$ cat src/rtl/mem_access_unit_pkg.sv
// Shared types and constants for the memory-stage access controller.
package mem_access_unit_pkg;

  localparam int kAddrW    = 32;
  localparam int kDataW    = 32;
  localparam int kLaneBits = 2;
  localparam logic [3:0] kWordMask = 4'hF;

  typedef enum logic [1:0] {
    IDLE = 2'd0,
    REQ  = 2'd1,
    WAIT = 2'd2,
    DONE = 2'd3
  } mem_state_e;

  typedef struct packed {
    logic [kAddrW-1:0] addr;
    logic              wen;
    logic [3:0]        mask;
    logic [kDataW-1:0] wdata;
  } mem_req_s;

endpackage

$ cat src/rtl/mem_access_unit_byte_lane.sv
// Byte-lane steering: store mask/replication and load lane extraction with zero-extension.
module mem_byte_lane
  import mem_access_unit_pkg::*;
(
  input  logic                 st_is_byte_i,
  input  logic [kLaneBits-1:0] st_lane_i,
  input  logic [kDataW-1:0]    st_data_i,
  output logic [3:0]           st_mask_o,
  output logic [kDataW-1:0]    st_wdata_o,
  input  logic                 ld_is_byte_i,
  input  logic [kLaneBits-1:0] ld_lane_i,
  input  logic [kDataW-1:0]    ld_rdata_i,
  output logic [kDataW-1:0]    ld_data_o
);

  // Store side: one-hot lane mask and byte replicated across all lanes.
  always_comb begin
    st_mask_o  = kWordMask;
    st_wdata_o = st_data_i;
    if (st_is_byte_i) begin
      st_mask_o  = 4'b0001 << st_lane_i;
      st_wdata_o = {4{st_data_i[7:0]}};
    end else begin
      st_mask_o  = kWordMask;
      st_wdata_o = st_data_i;
    end
  end

  // Load side: pick the addressed byte and zero-extend it.
  always_comb begin
    ld_data_o = ld_rdata_i;
    if (ld_is_byte_i) begin
      case (ld_lane_i)
        2'd0:    ld_data_o = {24'h000000, ld_rdata_i[7:0]};
        2'd1:    ld_data_o = {24'h000000, ld_rdata_i[15:8]};
        2'd2:    ld_data_o = {24'h000000, ld_rdata_i[23:16]};
        2'd3:    ld_data_o = {24'h000000, ld_rdata_i[31:24]};
        default: ld_data_o = {kDataW{1'b0}};
      endcase
    end else begin
      ld_data_o = ld_rdata_i;
    end
  end

endmodule

$ cat src/rtl/mem_access_unit.sv
// Memory-stage controller: one dmem request/response per mem op, stalling upstream until done.
// Optional misaligned-word trap enabled by defining MEM_MISALIGN_TRAP_EN.
module mem_access_unit
  import mem_access_unit_pkg::*;
#(
  parameter int ADDR_W = 32,
  parameter int DATA_W = 32
) (
  input  logic              clk,
  input  logic              reset,
  input  logic              valid_i,
  input  logic              is_mem_op_i,
  input  logic              is_load_op_i,
  input  logic              is_store_op_i,
  input  logic              is_byte_op_i,
  input  logic [ADDR_W-1:0] addr_i,
  input  logic [DATA_W-1:0] store_data_i,
  output logic              dmem_req_valid_o,
  input  logic              dmem_req_ready_i,
  output logic [ADDR_W-1:0] dmem_addr_o,
  output logic              dmem_wen_o,
  output logic [3:0]        dmem_mask_o,
  output logic [DATA_W-1:0] dmem_wdata_o,
  input  logic              dmem_resp_valid_i,
  input  logic [DATA_W-1:0] dmem_rdata_i,
  output logic              stall_o,
  output logic              load_valid_o,
  output logic [DATA_W-1:0] load_data_o,
  output logic              misalign_o
);

  mem_state_e           state_q, state_d;
  mem_req_s             req_q, req_d;
  logic                 is_byte_q, is_byte_d;
  logic                 is_load_q, is_load_d;
  logic [kLaneBits-1:0] lane_q, lane_d;
  logic [DATA_W-1:0]    load_data_q, load_data_d;
  logic                 start_s;
  logic [3:0]           st_mask_s;
  logic [DATA_W-1:0]    st_wdata_s;
  logic [DATA_W-1:0]    ld_data_s;
`ifdef MEM_MISALIGN_TRAP_EN
  logic                 mis_q, mis_d;
`endif

  assign start_s = valid_i & is_mem_op_i;

  mem_byte_lane u_lane (
    .st_is_byte_i (is_byte_op_i),
    .st_lane_i    (addr_i[kLaneBits-1:0]),
    .st_data_i    (store_data_i),
    .st_mask_o    (st_mask_s),
    .st_wdata_o   (st_wdata_s),
    .ld_is_byte_i (is_byte_q),
    .ld_lane_i    (lane_q),
    .ld_rdata_i   (dmem_rdata_i),
    .ld_data_o    (ld_data_s)
  );

  // Next-state and capture logic; store wins when load and store are both decoded.
  always_comb begin
    state_d     = state_q;
    req_d       = req_q;
    is_byte_d   = is_byte_q;
    is_load_d   = is_load_q;
    lane_d      = lane_q;
    load_data_d = load_data_q;
`ifdef MEM_MISALIGN_TRAP_EN
    mis_d       = mis_q;
`endif
    case (state_q)
      IDLE: begin
        if (start_s) begin
          req_d.addr  = {addr_i[ADDR_W-1:kLaneBits], 2'b00};
          req_d.wen   = is_store_op_i;
          req_d.mask  = is_store_op_i ? st_mask_s : 4'h0;
          req_d.wdata = is_store_op_i ? st_wdata_s : {DATA_W{1'b0}};
          is_byte_d   = is_byte_op_i;
          is_load_d   = is_load_op_i & ~is_store_op_i;
          lane_d      = addr_i[kLaneBits-1:0];
`ifdef MEM_MISALIGN_TRAP_EN
          mis_d       = ~is_byte_op_i & (addr_i[kLaneBits-1:0] != 2'b00);
          state_d     = mis_d ? DONE : REQ;
`else
          state_d     = REQ;
`endif
        end else begin
          state_d = IDLE;
        end
      end
      REQ: begin
        if (dmem_req_ready_i) begin
          state_d = req_q.wen ? DONE : WAIT;
        end else begin
          state_d = REQ;
        end
      end
      WAIT: begin
        if (dmem_resp_valid_i) begin
          load_data_d = ld_data_s;
          state_d     = DONE;
        end else begin
          state_d = WAIT;
        end
      end
      DONE:    state_d = IDLE;
      default: state_d = IDLE;
    endcase
  end

  // State and captured-request registers.
  always_ff @(posedge clk or posedge reset) begin
    if (reset) begin
      state_q     <= IDLE;
      req_q       <= '0;
      is_byte_q   <= 1'b0;
      is_load_q   <= 1'b0;
      lane_q      <= 2'b00;
      load_data_q <= {DATA_W{1'b0}};
`ifdef MEM_MISALIGN_TRAP_EN
      mis_q       <= 1'b0;
`endif
    end else begin
      state_q     <= state_d;
      req_q       <= req_d;
      is_byte_q   <= is_byte_d;
      is_load_q   <= is_load_d;
      lane_q      <= lane_d;
      load_data_q <= load_data_d;
`ifdef MEM_MISALIGN_TRAP_EN
      mis_q       <= mis_d;
`endif
    end
  end

  assign dmem_req_valid_o = (state_q == REQ);
  assign dmem_addr_o      = req_q.addr;
  assign dmem_wen_o       = req_q.wen;
  assign dmem_mask_o      = req_q.mask;
  assign dmem_wdata_o     = req_q.wdata;
  assign load_data_o      = load_data_q;
  assign stall_o          = ((state_q == IDLE) & start_s) | (state_q == REQ) | (state_q == WAIT);
`ifdef MEM_MISALIGN_TRAP_EN
  assign load_valid_o     = (state_q == DONE) & is_load_q & ~mis_q;
  assign misalign_o       = (state_q == DONE) & mis_q;
`else
  assign load_valid_o     = (state_q == DONE) & is_load_q;
  assign misalign_o       = 1'b0;
`endif

endmodule

$ cat config.mk
export PLATFORM = asap7
export DESIGN_NAME = mem_access_unit
export DESIGN_NICKNAME = d
export VERILOG_FILES = /design/src/rtl/mem_access_unit_pkg.sv /design/src/rtl/mem_access_unit_byte_lane.sv /design/src/rtl/mem_access_unit.sv
export SDC_FILE = /design/constraint.sdc
export NUM_CORES = 1
export LEC_CHECK = 0
export ABC_CLOCK_PERIOD_IN_PS = 278
export BUFFER_PORTS_ARGS = -buffer_cell BUFx3_ASAP7_75t_R
export CAP_MARGIN = 5
export CELL_PAD_IN_SITES_DETAIL_PLACEMENT = 0
export CELL_PAD_IN_SITES_GLOBAL_PLACEMENT = 2
export CORE_MARGIN = 1
export CORE_UTILIZATION = 32
export CORNER = BC
export DETAILED_ROUTE_END_ITERATION = 16
export PLACE_DENSITY = 0.88
export REMOVE_ABC_BUFFERS = 1
export SETUP_SLACK_MARGIN = 15.0
export SYNTH_ARGS = -nofsm -noshare
export SYNTH_HDL_FRONTEND = slang
export SYNTH_SLANG_ARGS = --single-unit
$ cat constraint.sdc
# times in ps, capacitances in fF
create_clock -name clk -period 278 [get_ports clk]
set_input_delay 55.6 -clock clk [delete_from_list [all_inputs] [get_ports clk]]
set_output_delay 55.6 -clock clk [all_outputs]
set_load 2 [all_outputs]
**Word-level counts from Yosys, hierarchy flattened**

Index checks and enable logic that the tools add are counted.

- Output and inout bits: 105
- Logic and storage cells: 38
- Memory bits (writable): 0
- Memory bits (read-only): 0
- Bits in latches: 0
- Register bits: 105
- Memories: 0
- Input bits: 105

- Muxes and demuxes: 11
- Shift operators: 1
- Add/subtract/negate cells: 0
- $lt $le $gt $ge: 0
- Eq/ne operators: 6
- Multiply operators: 0
- Divide/modulo/power cells: 0
- Bitwise logic cells: 7
- Reduce and logical (&&, ||, !) cells: 4

Operator list:

| operator | count |
|---|---|
| $pmux W32 S4 | 1 |
| $mux W32 | 3 |
| $eq A2 B2 Y1 const B | 4 |
| $mux W4 | 2 |
| $pmux W2 S4 | 1 |
| $and A1 B1 Y1 | 4 |
| $eq A2 B1 Y1 const B | 2 |
| $logic_not A2 Y1 | 2 |
| $reduce_and A2 Y1 | 2 |
| $shl A1 B2 Y4 const A | 1 |
| $mux W1 | 3 |
| $mux W2 | 1 |
| $or A1 B1 Y1 | 2 |
| $not A1 Y1 | 1 |

**Logic depth before layout (Yosys ltp)**

- Depth in word-level cells: 4
- Depth in mapped cells: 6
- Mapped depth without buffers: 4

**Modules after synthesis**

From an unflattened synthesis, not the netlist that was laid out.

- Cells, all modules: 628
- Area total of the unflattened synthesis: 82.435 um^2

By module, submodules not included:

| module | area an instance (um^2) | seq. area each (um^2) | cells an instance | instances |
|---|---|---|---|---|
| mem_access_unit | 71.340 | 39.803 | 502 | 1 |
| mem_byte_lane | 11.095 | 0.000 | 126 | 1 |

**Least setup slack after synthesis**

Ideal clock, no wire load.

- Path type: input port to output port
- Start: input valid_i
- End: output stall_o
- Path buffers: 2
- Data arrival time: 137.2 ps
- Slack: 85.2 ps
- Cell stages on the path: 5
- Path through: AND2x4 > AND3x1 > BUFx6f > BUFx6f > OR3x1

- Word-level cells in the longest chain between the ends: 4

RTL lines:

| item | line | text |
|---|---|---|
| start, declared | mem_access_unit.sv:11 | `input logic valid_i,` |
| $and A1 B1 Y1 | mem_access_unit.sv:46 | `assign start_s = valid_i & is_mem_op_i;` |
| $and A1 B1 Y1 | mem_access_unit.sv:142 | `assign stall_o = ((state_q == IDLE) & start_s) \| (state_q == REQ) \| (state_q == WAIT);` |
| $or A1 B1 Y1 (2 in a row) | mem_access_unit.sv:142 |  |
| end, declared | mem_access_unit.sv:26 | `output logic stall_o,` |

No other way between the ends.

**Final worst setup path**

- Start: register state_q[0]
- End: output stall_o

- Word-level cells in the longest chain between the ends: 4
- Elaborated cells between the ends (all ways): 6
- Classes of those cells: 2 x eq/ne; 3 x bitwise; 1 x reduce/logical

RTL lines:

| item | line | text |
|---|---|---|
| start, declared | mem_access_unit.sv:32 | `mem_state_e state_q, state_d;` |
| start signal, assigned | mem_access_unit.sv:124 | `state_q <= state_d;` |
| $logic_not A2 Y1 | mem_access_unit.sv:142 |  |
| $and A1 B1 Y1 | mem_access_unit.sv:142 |  |
| $or A1 B1 Y1 | mem_access_unit.sv:142 |  |
| $or A1 B1 Y1 (*) | mem_access_unit.sv:142 |  |

Every way passes the cells marked *; elsewhere a longest branch is shown, timed or not.

==> out/results.ini <==
[synth]
yosysMostFrequentCell=INVx1
ys_seq_area_frac=0.526
synthDominantCellAreaShare=0.526
synth.distinct_cells=26
ys_top_cells_by_area=DFFASRHQNx1 (53%), AO21x1 (7.3%), AND3x1 (6.9%)
yosysWarnings=1
synth_ff_type=DFFASRHQNx1
ys_ff_latch=105
yosysTopAreaCell=DFFASRHQNx1
postSynth.asyncResetShare=1.00
synth_cells=540
synth_commonest_cells=INVx1 (114), DFFASRHQNx1 (105), AO21x1 (63)
syn_area_sq_um=75.7
avgSynthCellArea_sq_um=0.140

[layout]
fillers=1266
seqCellArea_sq_um=39.8
diodes=0
drive_gt1_frac=0.436
multiInputGateArea_sq_um=27.7
fin_nets=942
final_cells=954
syn_to_final_growth_pct=34.1

[floorplanning]
start_util=0.327
num_rows=56
die_y_microns=17.4
die_area_sq_um=302
die_w_microns=17.4
pin_count=210
coreArea_sq_um=232

[power_and_ir_drop]
p_seq_frac=0.381
power_w=0.00278
switching_share=0.362
ir_worst_vdd_mv=6.39
power_density_nw_per_um2=27300
power_frac_comb=0.509
leakage_nw=51.4
clockPowerShare=0.110
p_switching_w=0.00100
intPower_w=0.00177

[drt]
initialDrtViolationCount=116
ant_nets=0
routed_wl_microns=1980
drc=0
wl_per_cell_microns=2.07
wl_m2_microns=814
dr.pass1.iters=2
m3_length_microns=798
post_drt_via_cell_ratio=6.13
m4_length_microns=289
vias=5852

[timing]
slew_violations=0
setup_viol=0
slew_headroom=0.660
layout_min_cycle_time_ps=253
fin_skew_ps=3.83
rsz0062_at_grt=false
fin_hold_ws_ps=16.0
fin_ws_ps=25.0
clock.fmax_mhz=3950
hold_viol=0
post-route-period-util=0.910
worstMarginPinSlew_ps=109

[flow_run]
drv_cap=0

[worst_setup_path]
cp-end-kind=primary output
critPathRequiredTime_ps=222
worstSetupPathType=register to primary output
cp_max_fo=17
worst-endpoint-arrival_ps=197
startpoint_type=register

[clock_network]
cts_setup_buffers=0
post_cts_resized=0
cts_hold_buf=0
numCtsBuffers=9
clk_path_buf_depth=2
h-tree-depth=3
clock_latency_ps=50
cts_tree=done
cts_root_buf=BUFx4
path_clk_slew_ps=24
clock_sink_count=105

[placed_design]
place_congestion=0.547
hpwl_microns=1450
place_inst=938
pre_cts_slack_ps=65.8
io_buffer_count=206

[grt]
grt_pass1_vias=5406
grt_first_pass_wirelength_microns=2950
grt_max_degree=44
grt.total_usage=0.0777
overflow=0

[run_status]
status=complete, no violations

[hold_path]
hold_path.class=primary input to register

## path summary, 6_finish.rpt
kind / startpoint / endpoint / slack [ps] / depth (start not counted)
min in group asynchronous: reset / load_data_o[24]$_DFFE_PP0P_ / 21 / 2
max in group asynchronous: reset / dmem_addr_o[13]$_DFFE_PP0P_ / 181 / 3
setup / recovery: state_q[0]$_DFF_PP0_ / stall_o / 25 / 3
setup reg to reg: state_q[0]$_DFF_PP0_ / dmem_wdata_o[9]$_DFFE_PP0P_ / 71 / 4
hold reg to reg: is_load_q$_DFFE_PP0P_ / is_load_q$_DFFE_PP0P_ / 39 / 1
hold / removal: dmem_req_ready_i / state_q[1]$_DFF_PP0_ / 16 / 2
## registers in the layout, indices dropped and copies added, names as in the netlist
name / cells
is_byte_q: 1
is_load_q: 1
state_q: 2
dmem_wdata_o: 32
dmem_wen_o: 1
dmem_mask_o: 4
lane_q: 2
dmem_addr_o: 30
load_data_o: 32
## per-stage QoR
step,area [sq um],util,TNS [ps]
floorplan,77.3,-,-18.3
global placement,99.6,0.430,0
detailed placement,99.6,0.430,0
CTS,102,0.438,0
global route,102,0.438,0
finish,102,0.438,0
## cell type report
class                   instances  share of cell area
flip-flops and latches        105               0.392
multi-input cells             282               0.273
repair buffers                215               0.187
inverters                     116              0.0504
tie cells                     108              0.0465
well taps                     112              0.0322
clock buffers                  11              0.0105
clock inverters                 5             0.00861
## layout by cell type (no fill, tap or decap), types with 4 or more instances in the layout
cell type	n
OAI22x1	8
AO21x1	63
BUFx3	212
AO21x2	33
BUFx4	9
DFFASRHQNx1	105
AND3x1	59
INVx1	113
OA21x2	35
NAND2x1	4
OR2x2	31
TIEHIx1	105
AND2x2	27
AOI221x1	8
## metal layers
metal	part of all wire	track usage
M2	0.41	0.185
M3	0.40	0.130
M4	0.15	0.0497
M5	0.037	0.0235
M6	0	0
M7	0	0
## power groups by stage
stage	sequential [W]	combinational, W	clock, W
after floorplan	0.00107	0.000860	0
after global placement	0.00108	0.00142	0
after detailed placement	0.00108	0.00142	0
after CTS	0.00106	0.00143	0.000311
after global routing	0.00107	0.00148	0.000325
final	0.00106	0.00141	0.000305
## worst max-delay path: stages (launching register included)
cell and delay [ps]:
DFFASRHQNx1 66, AND3x2 37, OR3x1 28, BUFx3 14
## cells by family (layout without fill, tap and decap cells)
logic type,count (synthesis),in the layout,share of synthesized area
simple gates,131,131,0.158
compound gates,151,151,0.208
flops,105,105,0.526
other cells,2,108,0.00115
buf+inv,151,347,0.107
Power figures use the tool's default switching activity.
